==> src/rtl/ring_meter.sv <==
`default_nettype none
// ============================================================================
// Module   : ring_meter
// Brief    : Gated edge counter that measures the frequency of an asynchronous
//            ring-oscillator signal and exposes the result one byte at a time.
// Revision : 1.0
// ============================================================================
module ring_meter #(
    parameter int pGATE_LOG2 = 10,
    parameter int pWIDTH     = 16
) (
    input  logic        i_clk,
    input  logic        i_rst_n,
    input  logic        i_ring,
    input  logic        i_start,
    input  logic        i_byte_sel,
    output logic        o_busy,
    output logic        o_valid,
    output logic        o_ovf,
    output logic [15:0] o_count,
    output logic [7:0]  o_data
);

    localparam logic [1:0] c_ST_IDLE = 2'd0;
    localparam logic [1:0] c_ST_ARM  = 2'd1;
    localparam logic [1:0] c_ST_GATE = 2'd2;
    localparam logic [1:0] c_ST_DONE = 2'd3;

    localparam logic [1:0]          c_ARM_LAST  = 2'd2;
    localparam logic [pGATE_LOG2:0] c_GATE_LAST = {1'b0, {pGATE_LOG2{1'b1}}};
    localparam logic [pGATE_LOG2:0] c_GATE_ONE  = {{pGATE_LOG2{1'b0}}, 1'b1};
    localparam logic [pWIDTH-1:0]   c_EDGE_MAX  = {pWIDTH{1'b1}};
    localparam logic [pWIDTH-1:0]   c_EDGE_ONE  = {{(pWIDTH-1){1'b0}}, 1'b1};

    logic                  r_s1;
    logic                  r_s2;
    logic                  r_s3;
    logic [1:0]            r_state;
    logic [1:0]            r_arm_cnt;
    logic [pGATE_LOG2:0]   r_gate_cnt;
    logic [pWIDTH-1:0]     r_edge_cnt;
    logic                  r_ovf_int;
    logic                  r_ovf;
    logic [15:0]           r_count;

    logic                  w_edge;
    logic                  w_edge_sat;
    logic [pWIDTH-1:0]     w_edge_next;
    logic                  w_ovf_next;
    logic [15:0]           w_count_ext;

    assign w_edge      = r_s2 & ~r_s3;
    assign w_edge_sat  = (r_edge_cnt == c_EDGE_MAX);
    assign w_edge_next = (w_edge && !w_edge_sat) ? (r_edge_cnt + c_EDGE_ONE) : r_edge_cnt;
    assign w_ovf_next  = r_ovf_int | (w_edge & w_edge_sat);

    generate
        if (pWIDTH < 16) begin : g_zext
            assign w_count_ext = {{(16-pWIDTH){1'b0}}, w_edge_next};
        end else begin : g_full
            assign w_count_ext = w_edge_next;
        end
    endgenerate

    always_ff @(posedge i_clk or negedge i_rst_n) begin
        if (!i_rst_n) begin
            r_s1       <= 1'b0;
            r_s2       <= 1'b0;
            r_s3       <= 1'b0;
            r_state    <= c_ST_IDLE;
            r_arm_cnt  <= 2'd0;
            r_gate_cnt <= '0;
            r_edge_cnt <= '0;
            r_ovf_int  <= 1'b0;
            r_ovf      <= 1'b0;
            r_count    <= 16'd0;
        end else begin
            r_s1 <= i_ring;
            r_s2 <= r_s1;
            r_s3 <= r_s2;

            case (r_state)
                c_ST_IDLE, c_ST_DONE: begin
                    if (i_start) begin
                        r_state    <= c_ST_ARM;
                        r_arm_cnt  <= 2'd0;
                        r_gate_cnt <= '0;
                        r_edge_cnt <= '0;
                        r_ovf_int  <= 1'b0;
                    end
                end
                // Synchronizer flush; events seen here are stale and dropped.
                c_ST_ARM: begin
                    if (r_arm_cnt == c_ARM_LAST) begin
                        r_state <= c_ST_GATE;
                    end else begin
                        r_arm_cnt <= r_arm_cnt + 2'd1;
                    end
                end
                c_ST_GATE: begin
                    r_edge_cnt <= w_edge_next;
                    r_ovf_int  <= w_ovf_next;
                    if (r_gate_cnt == c_GATE_LAST) begin
                        r_count <= w_count_ext;
                        r_ovf   <= w_ovf_next;
                        r_state <= c_ST_DONE;
                    end else begin
                        r_gate_cnt <= r_gate_cnt + c_GATE_ONE;
                    end
                end
                default: begin
                    r_state <= c_ST_IDLE;
                end
            endcase
        end
    end

    assign o_busy  = (r_state == c_ST_ARM) || (r_state == c_ST_GATE);
    assign o_valid = (r_state == c_ST_DONE);
    assign o_ovf   = r_ovf;
    assign o_count = r_count;
    assign o_data  = i_byte_sel ? r_count[15:8] : r_count[7:0];

endmodule
`default_nettype wire

==> config.mk <==
export PLATFORM = asap7
export DESIGN_NAME = ring_meter
export DESIGN_NICKNAME = d
export VERILOG_FILES = /design/src/rtl/ring_meter.sv
export SDC_FILE = /design/constraint.sdc
export NUM_CORES = 1
export LEC_CHECK = 0
export BUFFER_PORTS_ARGS = -buffer_cell BUFx2_ASAP7_75t_R
export CAP_MARGIN = 30
export CORE_MARGIN = 1.2
export CORE_UTILIZATION = 50
export CORNER = TC
export CTS_CLUSTER_DIAMETER = 30
export CTS_CLUSTER_SIZE = 28
export DETAILED_ROUTE_END_ITERATION = 12
export PLACE_DENSITY = 0.76
export SKIP_LAST_GASP = 1
export SYNTH_ARGS = -nofsm -noshare
export SYNTH_HDL_FRONTEND = slang
export SYNTH_SLANG_ARGS = --single-unit
==> constraint.sdc <==
# times in ps, capacitances in fF
create_clock -name i_clk -period 440 [get_ports i_clk]
set_clock_uncertainty 15 [all_clocks]
set_input_delay 0 -clock i_clk [delete_from_list [all_inputs] [get_ports i_clk]]
set_output_delay 0 -clock i_clk [all_outputs]
set_load 0.5 [all_outputs]
-- Word level (Yosys, flattened, before mapping)
Index checks and enable logic that the tools add are counted.
W data, S select, Z words.
- output and inout port bits: 27
- bits in registers: 52
- input bits: 5
- reductions and logical operators: 12
- bitwise gates (word level): 4
- $add $sub $neg: 3
- multiplexer cells: 16
- equality and inequality tests: 11
- operators by type and width (cell ; number):
    $mux W16 ; 2
    $pmux W16 S2 ; 1
    $mux W11 ; 2
    $pmux W11 S2 ; 1
    $add A16 B1 Y16 const B ; 1
    $eq A16 B16 Y1 const B ; 1
    $add A11 B1 Y11 const B ; 1
    $eq A11 B10 Y1 const B ; 1
    $mux W2 ; 5
    $ne A2 B2 Y1 const B ; 5
    $reduce_and A3 Y1 ; 3
    $mux W8 ; 1
    $eq A2 B2 Y1 const B ; 3
    $pmux W2 S3 ; 1
    $pmux W2 S2 ; 1
    $reduce_and A2 Y1 ; 2
    $reduce_bool A2 Y1 ; 2
    $add A2 B1 Y2 const B ; 1
    $and A1 B1 Y1 ; 2
    $eq A2 B1 Y1 const B ; 1
    $logic_not A2 Y1 ; 1
    $pmux W1 S2 ; 1
    $reduce_or A2 Y1 ; 1
    $logic_and A1 B1 Y1 ; 1
    other kinds (5) ; 5

-- Longest topological paths before layout
- word-level depth: 5
- mapped depth: 7

-- Worst setup path after synthesis
OpenSTA, ideal clock, no wires.
- path kind: flip-flop to flip-flop
- start point: register r_edge_cnt[6]
- end point: register r_edge_cnt[15]
- stages on the path, launching flop included: 8
- setup time: 28.4 ps
- clock period less this slack: 330.9 ps
- path buffers: 2
- arrival time: 287.6 ps
- setup slack: 109.1 ps
- cell sequence: DFFASRHQNx1 > BUFx6f > OR4x1 > OR4x1 > BUFx6f > OR4x1 > OR3x1 > AOI21x1
- cells in the longest elaborated chain, start to end: 5
- elaborated cells between the ends (all ways): 6
- classes of those cells: add/sub: 1; eq/ne: 1; mux: 2; reduce/logical: 2
- ends and longest elaborated chain (element ; RTL line ; text):
    start: declaration ; 41 ; logic [pWIDTH-1:0] r_edge_cnt;
    start signal: assignment ; 101 ; r_edge_cnt <= w_edge_next;
    branches (longest 3 deep; another with $add A16 B1 Y16) ; -- ;
    $mux W16 (*) ; 54 ; assign w_edge_next = (w_edge && !w_edge_sat) ? (r_edge_cnt + c_EDGE_ONE) : r_edge_cnt;
    $pmux W16 S2 (*) ; 82 ; case (r_state)
Mark *: on every way between the ends.
A chain may end at the register's enable or synchronous reset.

-- Worst setup path in the final report
- start point: register r_gate_cnt[2]
- end point: register r_count[10] (netlist: o_count[10])
- cells in the longest elaborated chain, start to end: 2
- ends and longest elaborated chain (element ; RTL line ; text):
    start: declaration ; 40 ; logic [pGATE_LOG2:0] r_gate_cnt;
    start signal: assignment ; 108 ; r_gate_cnt <= r_gate_cnt + c_GATE_ONE;
    $eq A11 B10 Y1 ; 103 ; if (r_gate_cnt == c_GATE_LAST) begin
    $reduce_and A2 Y1 (no line) ; -- ;
    end signal: assignment ; 104 ; r_count <= w_count_ext;
    end: declaration ; 44 ; logic [15:0] r_count;
Every way passes these cells.

==> impl_metrics.env <==
export IMPL_synthArstFlopShare_pct=100
export IMPL_dp_hpwl_um=580
export IMPL_fin_crit_sh_pct=86.0
export IMPL_grt_pass1_vias=2797
export IMPL_vias=3128
export IMPL_critPathLaunchType="flop"
export IMPL_report_final_slew_viol_count=0
export IMPL_slew_headroom_pct=29.0
export IMPL_nets=408
export IMPL_finalSetupTns_ps=0
export IMPL_hold_class="in2async"
export IMPL_synth_area_leaders="DFFASRHQNx1, AO21x1, OA21x2"
export IMPL_worst_pin_slew_ps=227
export IMPL_gp_congestion=0.534
export IMPL_die_area_um2=139
export IMPL_syn_inst=313
export IMPL_critPathMaxStageDelay_ps=89
export IMPL_combPwrFrac_pct=22.5
export IMPL_start_util_pct=51.5
export IMPL_cts_tree="built"
export IMPL_synth_top_area_cell="DFFASRHQNx1"
export IMPL_die_width_um=11.8
export IMPL_diodes=0
export IMPL_route_detailed_drc=0
export IMPL_crit_type="reg2reg"
export IMPL_ctsResizeCount=0
export IMPL_p_seq_share_pct=52.5
export IMPL_dp_slack_ps=68.4
export IMPL_fp_row_count=34
export IMPL_swShare_pct=37.4
export IMPL_drv_cap=0
export IMPL_crit_fanout=18
export IMPL_cp_arrival_ps=404
export IMPL_switching_power_mw=0.0947
export IMPL_wl_um=789
export IMPL_fin_ws_ps=61.5
export IMPL_synth_distinct_cells=34
export IMPL_cts_made_buffers=5
export IMPL_hold_viol_final=0
export IMPL_firstDrtPassIters=3
export IMPL_area_growth_pct=16.1
export IMPL_grt_start_max_net_pins=53
export IMPL_io_buffers=31
export IMPL_track_usage_pct=7.09
export IMPL_drive_gt1_share_pct=27.5
export IMPL_ctsLongestPathBuffers=2
export IMPL_p_int_mw=0.158
export IMPL_cts_setup_buffers=0
export IMPL_cp_end_kind="flop"
export IMPL_core_area_um2=85.3
export IMPL_fmax_ghz=2.64
export IMPL_cts_root_buf="BUFx2"
export IMPL_synth_area_um2=43.9
export IMPL_clock_latency_ps=61
export IMPL_yosys_warnings=1
export IMPL_postSynthAreaPerCell_um2=0.140
export IMPL_ys_seq_area_share_pct=44.9
export IMPL_rsz0062_at_grt="false"
export IMPL_status="finished clean"
export IMPL_grt_overflow=0
export IMPL_slowest_stage="DFFASRHQNx1"
export IMPL_path_cells="OR5x1 -> OR2x2 -> OR4x1 -> AO221x1 -> OAI21x1"
export IMPL_via_per_inst=6.63
export IMPL_finalSetupViolations=0
export IMPL_synth_top_area_share_pct=44.9
export IMPL_ys_flop_type="DFFASRHQNx1"
export IMPL_ir_drop_uv=1930
export IMPL_io_pins=32
export IMPL_first_iter_violations=112
export IMPL_cp_required_ps=465
export IMPL_fp_dieH_um=11.8
export IMPL_ant_nets=0
export IMPL_clkPwrFrac_pct=25.0
export IMPL_synth_ff_latch_count=52
export IMPL_cts_sinks=52
export IMPL_period_minus_slack_ps=379
export IMPL_post_drt_wl_per_cell_um=1.67
export IMPL_holdBufCountCts=14
export IMPL_clk_pin_slew_ps=50
export IMPL_h_tree_depth=2
export IMPL_p_leak_nw=40.7
export IMPL_grt_pass1_wl_mm=1.30
export IMPL_power_density_nw_per_um2=4960
[cell usage after synthesis (3+ instances only)]
| cell type | count |
|---|---|
| AND2x2 | 8 |
| AND3x1 | 11 |
| AO21x1 | 24 |
| AOI211x1 | 3 |
| AOI21x1 | 14 |
| BUFx2 | 13 |
| DFFASRHQNx1 | 52 |
| INVx1 | 40 |
| NAND2x1 | 19 |
| NOR2x1 | 13 |
| OA211x2 | 8 |
| OA21x2 | 20 |
| OAI21x1 | 15 |
| OR2x2 | 9 |
| OR3x1 | 17 |
| OR4x1 | 13 |
| OR5x1 | 7 |
[cells in the final DEF, fill, tap and decap left out]
master        n
DFFASRHQNx1  52
AO22x2        1
NOR2x1       13
INVx6         1
OAI21x1      15
INVx3         1
NOR3x1        2
AND5x1        1
XNOR2x1       1
INVx1        40
OR4x1        13
AND2x2        8
NAND2x1      19
AO21x2        2
AND4x1        1
OA211x2       8
OA21x2       20
OA22x2        1
AO32x1        2
AOI211x1      3
AO221x1       2
AND3x1       11
OR2x2         9
AO21x1       24
AOI21x1      14
MAJx2         2
INVx4         1
AOI22x1       2
OR5x1         7
TIEHIx1      52
BUFx2        50
OR3x1        17
OAI22x1       2
XOR2x2        2
XNOR2x2       2
BUFx3         3
[cell type report]
type / instances / area [um2]
Multi-Input combinational cell: 204 / 21.1
Tap cell: 68 / 1.98
Clock inverter: 3 / 0.277
Timing Repair Buffer: 48 / 3.54
Clock buffer: 5 / 0.365
Tie cell: 52 / 2.27
Sequential cell: 52 / 19.7
Inverter: 40 / 1.75
Fill cell: 473 / 34.3
[power groups by stage]
stage | Combinational [mW] | Clock, mW | Sequential [mW]
after floorplan | 0.0485 | 0 | 0.135
after global placement | 0.0538 | 0 | 0.136
after detailed placement | 0.0547 | 0 | 0.137
after CTS | 0.0567 | 0.0639 | 0.133
after global routing | 0.0603 | 0.0677 | 0.134
final | 0.0569 | 0.0632 | 0.133
[worst max-delay path, delay by kind of cell (launching register included)]
family	cells	cell delay, ps
AND/OR/NAND/NOR	3	188
AO/OA/AOI/OAI	2	63
flip-flops	1	89
[per-stage QoR]
| stage | cells | utilization [%] | total power [mW] | area [um2] | hold slack, ps |
|---|---|---|---|---|---|
| floorplan | 364 | - | 0.183 | 46.1 | -36.2 |
| global placement | 450 | 57.8 | 0.190 | 49.3 | -9.40 |
| detailed placement | 450 | 57.8 | 0.191 | 49.3 | -9.50 |
| CTS | 472 | 59.8 | 0.253 | 51.0 | 9.28 |
| global route | 472 | 59.8 | 0.262 | 51.0 | 11.3 |
| finish | 472 | 59.8 | 0.253 | 51.0 | 6.80 |
[path summary, 6_finish.rpt]
check	start	end	slack, ps	depth (start not counted)
min	i_rst_n	o_count[2]	7	4
min reg2reg	r_s1	r_s2	29	1
min in group i_clk	i_start	r_state[1]	14	7
max reg2reg	r_gate_cnt[2]	o_count[10]	61	5
max	r_gate_cnt[2]	o_count[10]	61	5
max in group asynchronous	i_rst_n	r_edge_cnt[14]	351	4
[layer usage]
layer  up-vias  wire [um]  GRT usage [%]
M1        1213          -              -
M2        1743        319           17.4
M3         156        377           14.0
M4          16         77           1.63
M5           0         14           1.65
M6           0          0              0
M7           -          0              0
[sequential cells by signal, indices dropped and copies added, names as in the netlist]
register and cells:
o_ovf 1, o_count 16, r_arm_cnt 2, r_ovf_int 1, r_edge_cnt 16, r_s2 1
r_s1 1, r_gate_cnt 11, r_s3 1, r_state 2
[kinds of logic (layout without fill, tap and decap cells)]
group,Yosys count,after routing,synth area share [%]
adders and majority gates,2,2,0.598
DFF,52,52,44.9
AOI/OAI and AO/OA,96,96,24.1
xor gates and xnor gates,5,5,1.86
and+or+nand+nor,101,101,21.4
buffers and inverters,56,96,7.01
other,1,52,0.0996
Power figures use the tool's default switching activity.
